## src/rtl/pipe_buffer.sv

```systemverilog
// Elastic FIFO buffer between two pipeline stages: registered up_ready, synchronous
// flush, optional empty-bypass path and a saturating back-pressure counter.
module pipe_buffer #(
    parameter int WIDTH    = 32,
    parameter int DEPTH    = 2,
    parameter int PASSTHRU = 0,
    parameter int STALL_W  = 16
) (
    input  logic                         clk,
    input  logic                         reset,
    input  logic                         flush,
    input  logic                         up_valid,
    output logic                         up_ready,
    input  logic [WIDTH-1:0]             up_data,
    output logic                         down_valid,
    input  logic                         down_ready,
    output logic [WIDTH-1:0]             down_data,
    output logic [$clog2(DEPTH+1)-1:0]   count,
    output logic [STALL_W-1:0]           stall_count
);

    localparam int PTR_W = $clog2(DEPTH);
    localparam int CNT_W = $clog2(DEPTH+1);
    localparam logic [CNT_W-1:0] FULL = CNT_W'(DEPTH);

    logic [WIDTH-1:0]   mem_q [DEPTH];
    logic [PTR_W-1:0]   wr_ptr_q, wr_ptr_d;
    logic [PTR_W-1:0]   rd_ptr_q, rd_ptr_d;
    logic [CNT_W-1:0]   count_q, count_d;
    logic [STALL_W-1:0] stall_q, stall_d;

    logic empty;
    logic bypass_offer;
    logic bypass;
    logic push;
    logic pop;
    logic push_st;
    logic pop_st;

    assign empty = (count_q == '0);

    // up_ready looks only at local state so the ready chain is cut at every buffer.
    assign up_ready     = !reset && !flush && (count_q != FULL);
    assign bypass_offer = (PASSTHRU != 0) && empty && up_valid && !flush && !reset;
    assign down_valid   = (!empty && !flush && !reset) || bypass_offer;
    assign down_data    = ((PASSTHRU != 0) && empty) ? up_data : mem_q[rd_ptr_q];

    assign push    = up_valid && up_ready;
    assign pop     = down_valid && down_ready;
    assign bypass  = bypass_offer && down_ready;
    assign push_st = push && !bypass;
    assign pop_st  = pop && !empty;

    always_comb begin
        // NOTE: every next-state signal gets a default first so no latch is inferred.
        wr_ptr_d = wr_ptr_q;
        rd_ptr_d = rd_ptr_q;
        count_d  = count_q;
        if (flush) begin
            wr_ptr_d = '0;
            rd_ptr_d = '0;
            count_d  = '0;
        end else begin
            if (push_st) wr_ptr_d = wr_ptr_q + PTR_W'(1);
            if (pop_st)  rd_ptr_d = rd_ptr_q + PTR_W'(1);
            case ({push_st, pop_st})
                2'b10:   count_d = count_q + CNT_W'(1);
                2'b01:   count_d = count_q - CNT_W'(1);
                default: count_d = count_q;
            endcase
        end
    end

    always_comb begin
        stall_d = stall_q;
        if (down_valid && !down_ready && (stall_q != '1)) begin
            stall_d = stall_q + STALL_W'(1);
        end
    end

    // NOTE: sequential state uses non-blocking assignments so all flops update together.
    always_ff @(posedge clk or posedge reset) begin
        if (reset) begin
            wr_ptr_q <= '0;
            rd_ptr_q <= '0;
            count_q  <= '0;
            stall_q  <= '0;
        end else begin
            wr_ptr_q <= wr_ptr_d;
            rd_ptr_q <= rd_ptr_d;
            count_q  <= count_d;
            stall_q  <= stall_d;
        end
    end

    // NOTE: storage has no reset; count gates every read so stale contents are never seen.
    always_ff @(posedge clk) begin
        if (push_st) begin
            mem_q[wr_ptr_q] <= up_data;
        end
    end

    assign count       = count_q;
    assign stall_count = stall_q;

endmodule

```

## config.mk

```make
export PLATFORM = ihp-sg13g2
export DESIGN_NAME = pipe_buffer
export DESIGN_NICKNAME = d
export VERILOG_FILES = /design/src/rtl/pipe_buffer.sv
export SDC_FILE = /design/constraint.sdc
export NUM_CORES = 1
export LEC_CHECK = 0
export BUFFER_PORTS_ARGS = -buffer_cell sg13g2_buf_2
export CAP_MARGIN = 30
export CORE_ASPECT_RATIO = 1.75
export CORE_UTILIZATION = 45
export DETAILED_ROUTE_END_ITERATION = 8
export GPL_TIMING_DRIVEN = 0
export PLACE_DENSITY_LB_ADDON = 0.12
export SYNTH_ARGS = -nofsm -noshare
export SYNTH_HDL_FRONTEND = slang
export SYNTH_SLANG_ARGS = --single-unit
```

## constraint.sdc

```tcl
create_clock -name clk -period 3.1 [get_ports clk]
set_input_delay 0.31 -clock clk [delete_from_list [all_inputs] [get_ports clk]]
set_output_delay 0.31 -clock clk [all_outputs]
set_load 0.03 [all_outputs]
```

==> results of run 1 <==
## logic make-up (layout without fill, tap and decap cells)
logic type	Yosys count	count (layout)
muxes	101	101
DFF	84	84
and+or+nand+nor	53	53
buffers and inverters	22	153
AOI/OAI and AO/OA	17	17
xor gates and xnor gates	6	6
other	1	64
## cell type report
cell class                      count  area [µm²]  share of cell area
Clock inverter                     12       65.32            0.007184
Buffer                             17       183.3             0.02016
Timing Repair Buffer              102       898.1             0.09878
Inverter                            5       27.22            0.002993
Sequential cell                    84        4115              0.4526
Tie cell                           64       464.5             0.05109
Multi-Input combinational cell    177        2589              0.2848
Clock buffer                       17       749.3             0.08242
## metrics by stage
stage                     cell area [µm²]  std cells  hold slack, ps    util  power [mW]
after global routing                 9092        478           163.3  0.6007       3.416
after global placement               8168        434           292.5  0.5397       2.185
after detailed placement             8277        449           293.6  0.5469       2.202
after floorplan                      7379        347           279.9       -       2.049
after CTS                            9092        478           164.2  0.6007       3.342
final                                9092        478           182.4  0.6007       3.309
## critical path, cell delays in order, from the launching register on
cell,delay (ps)
dfrbpq_1,170
buf_1,170
buf_1,160
buf_1,250
mux2_1,240
buf_2,120
## cell usage in the layout, fill, tap and decap left out, types with 2 or more instances in the layout
| cell type | Yosys | routed |
|---|---|---|
| a21oi_1 | 11 | 11 |
| a22oi_1 | 2 | 2 |
| and2_1 | 8 | 8 |
| and4_1 | 3 | 3 |
| buf_1 | 9 | 24 |
| buf_16 | 0 | 16 |
| buf_2 | 3 | 90 |
| buf_4 | 3 | 3 |
| buf_8 | 2 | 3 |
| dfrbpq_1 | 84 | 84 |
| inv_1 | 5 | 17 |
| mux2_1 | 101 | 101 |
| nand2_1 | 4 | 4 |
| nand2b_1 | 6 | 6 |
| nand3_1 | 6 | 6 |
| nand4_1 | 9 | 9 |
| nor2_1 | 9 | 9 |
| nor3_1 | 2 | 2 |
| o21ai_1 | 3 | 3 |
| or2_1 | 3 | 3 |
| tiehi | 1 | 64 |
| xnor2_1 | 6 | 6 |
## worst max-delay path by stage
stage / endpoint / slack (ps) / cells after the start
3_3_place_gp: stall_count[9] / 1600 / 7
4_1_cts: down_data[16] / 1350 / 5
3_5_place_dp: stall_count[9] / 1390 / 8
6_report: down_data[16] / 1400 / 5
2_1_floorplan: stall_count[9] / 1850 / 6
5_1_grt: down_data[16] / 1290 / 5
## sequential cells by signal, summed over array words and instances (netlist names)
name,cells
count,2
mem_q,64
wr_ptr_q,1
stall_count,16
rd_ptr_q,1
## metal layers
| metal | part of all wire | vias up | global-route usage |
|---|---|---|---|
| Metal4 | 0.0025 | 0 | 0 |
| Metal2 | 0.60 | 1102 | 0.1810 |
| Metal5 | 0 | - | 0 |
| Metal1 | - | 1404 | - |
| Metal3 | 0.40 | 8 | 0.09889 |
## report_power, final
part | internal, mW | switching (mW) | total (mW)
clock network | 0.783 | 0.343 | 1.13
registers | 1.71 | 0.0641 | 1.77
logic | 0.205 | 0.206 | 0.411
==> results.txt, run 1 <==
Initial Util: 0.4573
CTS tree: done
Clock transition at path regs: 30 ps
Yosys top cell by area: dfrbpq_1
Synth cell types: 25
synthesized area per cell: 24.37 µm²
die footprint: 0.02563 mm²
Metal3 wire len: 4910 µm
number of remaining DRC errors: 0
# H-tree levels: 4
Syn Inst Count: 284
initial antenna violation count: 0
Min-Delay Path Class: in2reg
Final Net Count: 505
XOR/XNOR share of the synthesized area: 0.01258
first-pass GRT wire length: 18830 µm
final period utilization: 0.5485
drt first pass iters: 4
commonest cells in the netlist: mux2_1, dfrbpq_1, a21oi_1
setup bufs post-CTS: 0
worst rel slew slack: 0.8314
GR Util All Layers: 0.06797
sequential-to-total area share from yosys stat: 0.5945
Critical R2R Launch: count[0]
post-synthesis simple-gate area fraction: 0.07340
Required @ worst endpoint: 2790 ps
number of vias per cell: 5.259
CP Capture Type: output port
Via Count: 2514
share of cells above drive strength 1: 0.2364
GP Congestion: 0.5013
multiplexer share of the synthesized area: 0.2647
die boundary height: 199.1 µm
Skew-Pair Late Insertion Delay: 290 ps
n_diodes: 0
WL per Instance: 25.60 µm
Layout Skew: 8.782 ps
hold endpoint: count[1]
total of warnings raised by yosys: 1
deepest clock path buffer count: 2
Worst Tran Pin Value: 422.8 ps
RR Endpoint: stall_count[9]
initial drt markers: 104
Crit Path Max Fanout: 8
min Tclk post-route: 1700 ps
CP Launch Point: rd_ptr_q
WP data arrival: 1390 ps
max-fanout violation count: 1
post-route antenna net violation count: 0
Max VDD drop: 0.002443 V
Slew Limit Fails: 0
wire length on Metal2: 7296 µm
dpl ws: 1387 ps
Area growth syn-to-layout: 31.35%
RSZ-0062 raised after global routing: false
Crit Path Category: reg2out
TritonCTS buffer count: 17
CP startpoint kind: flop
Num Clock Sinks: 84
CTS root buf: buf_8
FF+latch count, synth: 84
most numerous cell in the Yosys netlist: mux2_1
hold-critical path depth: 2
largest net degree at the start of global routing: 17
Area contributors post-synth: dfrbpq_1, mux2_1, a21oi_1
setup TNS: 0 ps
post-cts gate resize count: 0
Register-to-Register Setup Slack: 1600 ps
final WL: 12240 µm
LEAKAGE: 439.4 nW
status: complete, but fails checks
largest family of logic cells by synthesized area: multiplexers
Tap Count: 0
# IOs: 89
Die X: 128.8 µm
core region area: 0.01514 mm²
FF-to-FF path depth: 6
Post-Syn Area: 0.006922 mm²
Final Hold Fails: 0
Compound-Gate Fraction of Synth Area: 0.02332
Fill cells: 774
Buffers on Ports: 87
dpl hpwl: 9703 µm
ys flop type: dfrbpq_1
Cell Pwr Density: 363.9 mW/mm²
Peak Freq: 588.1 MHz
# rows: 43
setup ws final: 1400 ps
vias in the first global route: 2805
DR WL Metal4: 31 µm
GR Overflow Total: 0
setup violators final: 0
CTS Hold Bufs: 0
failing checks: fanout limit
Hold Crit Start: flush
Maximum Capacitance Violations: 0
top-area cell type share of the netlist area: 0.5945
Note: power is estimated with default switching activity, not from simulation.
==> run 2: changes to the inputs <==
ABC_AREA = 1   (was unset)
clock period = 1.5 ns   (was 3.1 ns; I/O delays follow)
==> run 2 against run 1 <==
  * Area after synthesis increased by 2.2%
  * Die area increased by 1.7%
  * Critical endpoint is now stall_count[4]
  * Largest cell class unchanged
  * Critical path type is now reg2reg
  * The run ends with fanout limit, setup timing unresolved
  * Critical path depth increased by 9
==> results.txt, run 2 <==
Pint: 5.878 mW (+120%)
CP Launch Point: stall_count[1]
Syn Inst Count: 415 (+46%)
combinational power share: 0.165 (+0.041)
Worst Setup EP: stall_count[4]
setup ws final: -150.2 ps (-1550 ps)
GP Congestion: 0.4989 (-0.48%)
# IOs: 89 (unchanged)
min Tclk post-route: 1650 ps
CP Capture Type: flop
Cell Pwr Density: 778.1 mW/mm² (+110%)
GR Overflow Total: 0 (unchanged)
n_diodes: 0 (unchanged)
WL per Instance: 22.60 µm (-12%)
# rows: 43 (unchanged)
Register-to-Register Setup Slack: -150 ps (-1750 ps)
GR Util All Layers: 0.07909 (+0.01112)
number of remaining DRC errors: 0 (unchanged)
Critical R2R Launch: stall_count[1]
Worst Tran Pin Value: 252.9 ps (-169.9 ps)
setup TNS: -1811 ps (-1811 ps)
Tap Count: 0 (unchanged)
Metal3 wire len: 5476 µm (+12%)
Fill cells: 837 (+8.1%)
Num Clock Sinks: 84 (unchanged)
Min-Delay Path Class: in2reg
final period utilization: 1.100
CP startpoint kind: flop
setup violators final: 14 (+14)
LEAKAGE: 407.0 nW (-7.4%)
Synth cell types: 22 (-12%)
top-area cell type share of the netlist area: 0.5818 (-0.01267)
commonest cells in the netlist: nand2_1, dfrbpq_1, o21ai_1, inv_1, mux2_1
Reg with most FFs: mem_q
Skew-Pair Late Insertion Delay: 300 ps (about the same)
Die X: 129.8 µm (+0.79%)
deepest clock path buffer count: 2 (unchanged)
sw power: 1.618 mW (+160%)
FF-to-FF path depth: 14 (+8)
Clock transition at path regs: 30 ps (about the same)
Initial Util: 0.4625 (+0.005182)
share of cells above drive strength 1: 0.2488 (+0.01242)
DR WL Metal4: 257 µm (+730%)
most numerous cell in the Yosys netlist: nand2_1
area occupied by registers: 0.004122 mm² (+0.18%)
Maximum Capacitance Violations: 0 (unchanged)
fin cells: 635 (+33%)
Buffers on Ports: 88 (+1.1%)
RSZ-0062 raised after global routing: true
wire length on Metal2: 8620 µm (+18%)
FF+latch count, synth: 84 (unchanged)
# H-tree levels: 4 (unchanged)
die boundary height: 200.8 µm (+0.89%)
Peak Freq: 606.0 MHz
switch share: 0.2159 (+0.03038)
first-pass GRT wire length: 22380 µm (+19%)
dpl ws: -611.8 ps (-1999 ps)
Reg power frac: 0.522 (-0.013)
area taken by multi-input logic gates: 0.002580 mm² (-0.35%)
worst rel slew slack: 0.8991 (+0.06776)
ys flop type: dfrbpq_1
Final Hold Fails: 0 (unchanged)
Slew Limit Fails: 0 (unchanged)
WP data arrival: 1830 ps (+440 ps)
placed insts: 591 (+32%)
total of warnings raised by yosys: 1 (unchanged)
status: complete, but fails checks
Hold Slack: 44.63 ps (-137.7 ps)
commonest cells after routing, fill and taps aside: buf_2, nand2_1, dfrbpq_1
drt first pass iters: 4 (unchanged)
Yosys top cell by area: dfrbpq_1
max-fanout violation count: 1 (unchanged)
number of vias per cell: 5.106 (-2.9%)
Required @ worst endpoint: 1680 ps (-1110 ps)
Final Net Count: 662 (+31%)
Crit Path Max Fanout: 7 (-1)
initial antenna violation count: 0 (unchanged)
Area contributors post-synth: dfrbpq_1, nand2_1, o21ai_1
initial drt markers: 143 (+38%)
sequential-to-total area share from yosys stat: 0.5818 (-0.01267)
Via Count: 3242 (+29%)
TritonCTS buffer count: 17 (unchanged)
CTS tree: done
core region area: 0.01529 mm² (+1.0%)
failing checks: fanout limit, setup timing
CTS root buf: buf_8
die footprint: 0.02606 mm² (+1.7%)
Clk network pwr share: 0.313 (-0.027)
Largest register FFs: 64 (unchanged)
Area growth syn-to-layout: 36.22%
largest net degree at the start of global routing: 17 (unchanged)
Layout Skew: 7.379 ps (-1.403 ps)
most common cell after layout, fill and taps aside: buf_2
Crit Path Category: reg2reg
final WL: 14350 µm (+17%)
post-route antenna net violation count: 0 (unchanged)
synthesized area per cell: 17.04 µm² (-30%)
RR Endpoint: stall_count[4]
Max VDD drop: 0.006708 V (+170%)
dpl hpwl: 11080 µm (+14%)
Post-Syn Area: 0.007073 mm² (+2.2%)
vias in the first global route: 3440 (+23%)
run 2: changes by cell type in the layout (fill, tap and decap cells not counted), sizes merged, moves of 5 or more:
cell | before | now
inv | 17 | 62
o21ai | 3 | 68
a21oi | 11 | 6
and2 | 8 | 1
nand3 | 6 | 17
nand4 | 9 | 2
buf | 136 | 166
mux2 | 101 | 32
nand2 | 4 | 106
run 2: critical path: stages (launching register included):
cell and delay [ps]:
dfrbpq_2 190, nand2_2 60, nor3_2 130, nand4_1 110, buf_2 110, nor3_2 80
nand4_1 180, nor3_2 130, nand3_1 130, buf_4 110, buf_8 70, buf_4 90
nand2_1 40, nand2_1 50, nand2_1 30
run 2: layout make-up:
class,count,share of cell area
plain buffers,19,0.01507
clock buffers,17,0.07778
clock inverters,12,0.006780
inverters,50,0.02881
multi-input cells,259,0.2678
flip-flops and latches,84,0.4279
tie cells,64,0.04821
repair buffers,130,0.1277
run 2: timing repair:
item	in CTS	in global routing
pin swaps	5	9
cloned	0	0
hold buffers	0	0
resized for setup	26	26
setup buffers	17	3
endpoints found under the setup margin	95	95
run 2: metrics by stage:
stage / util / total power [mW] / cell area [µm²]
after detailed placement: 0.5571 / 5.151 / 8519
after global routing: 0.6300 / 7.767 / 9634
final: 0.6300 / 7.496 / 9634
after global placement: 0.5452 / 5.100 / 8337
after CTS: 0.6249 / 7.537 / 9556
after floorplan: - / 4.713 / 7539
run 2: cells by family after synthesis:
logic type | share of synthesized area
AO/OA/AOI/OAI | 0.09492
XOR/XNOR | 0.01847
buffers and inverters | 0.06131
flip-flops | 0.5818
multiplexers | 0.08209
other | 0.001026
AND/OR/NAND/NOR | 0.1603
run 2: power by group through the flow:
stage | sequential (mW) | clock, mW | combinational (mW)
floorplan | 3.95 | 0 | 0.766
global placement | 3.93 | 0 | 1.17
detailed placement | 3.95 | 0 | 1.20
CTS | 3.91 | 2.38 | 1.25
global route | 3.95 | 2.45 | 1.36
finish | 3.91 | 2.34 | 1.24
run 2: worst min path at each step:
stage / depth (start not counted) / end / from / slack (ps)
after floorplan: 2 / mem_q[0][0] / mem_q[0][0] / 270
after global placement: 2 / mem_q[0][20] / mem_q[0][20] / 280
after detailed placement: 2 / mem_q[0][21] / mem_q[0][21] / 280
after CTS: 3 / mem_q[1][7] / up_data[7] / 30
after global routing: 3 / mem_q[0][6] / up_data[6] / 30
final: 3 / mem_q[1][7] / up_data[7] / 40
run 2: routing by layer:
| metal | global-route usage | share of wire | up-vias |
|---|---|---|---|
| Metal5 | 0 | 0 | - |
| Metal4 | 0 | 0.018 | 0 |
| Metal1 | - | - | 1776 |
| Metal3 | 0.1067 | 0.38 | 40 |
| Metal2 | 0.2276 | 0.60 | 1426 |
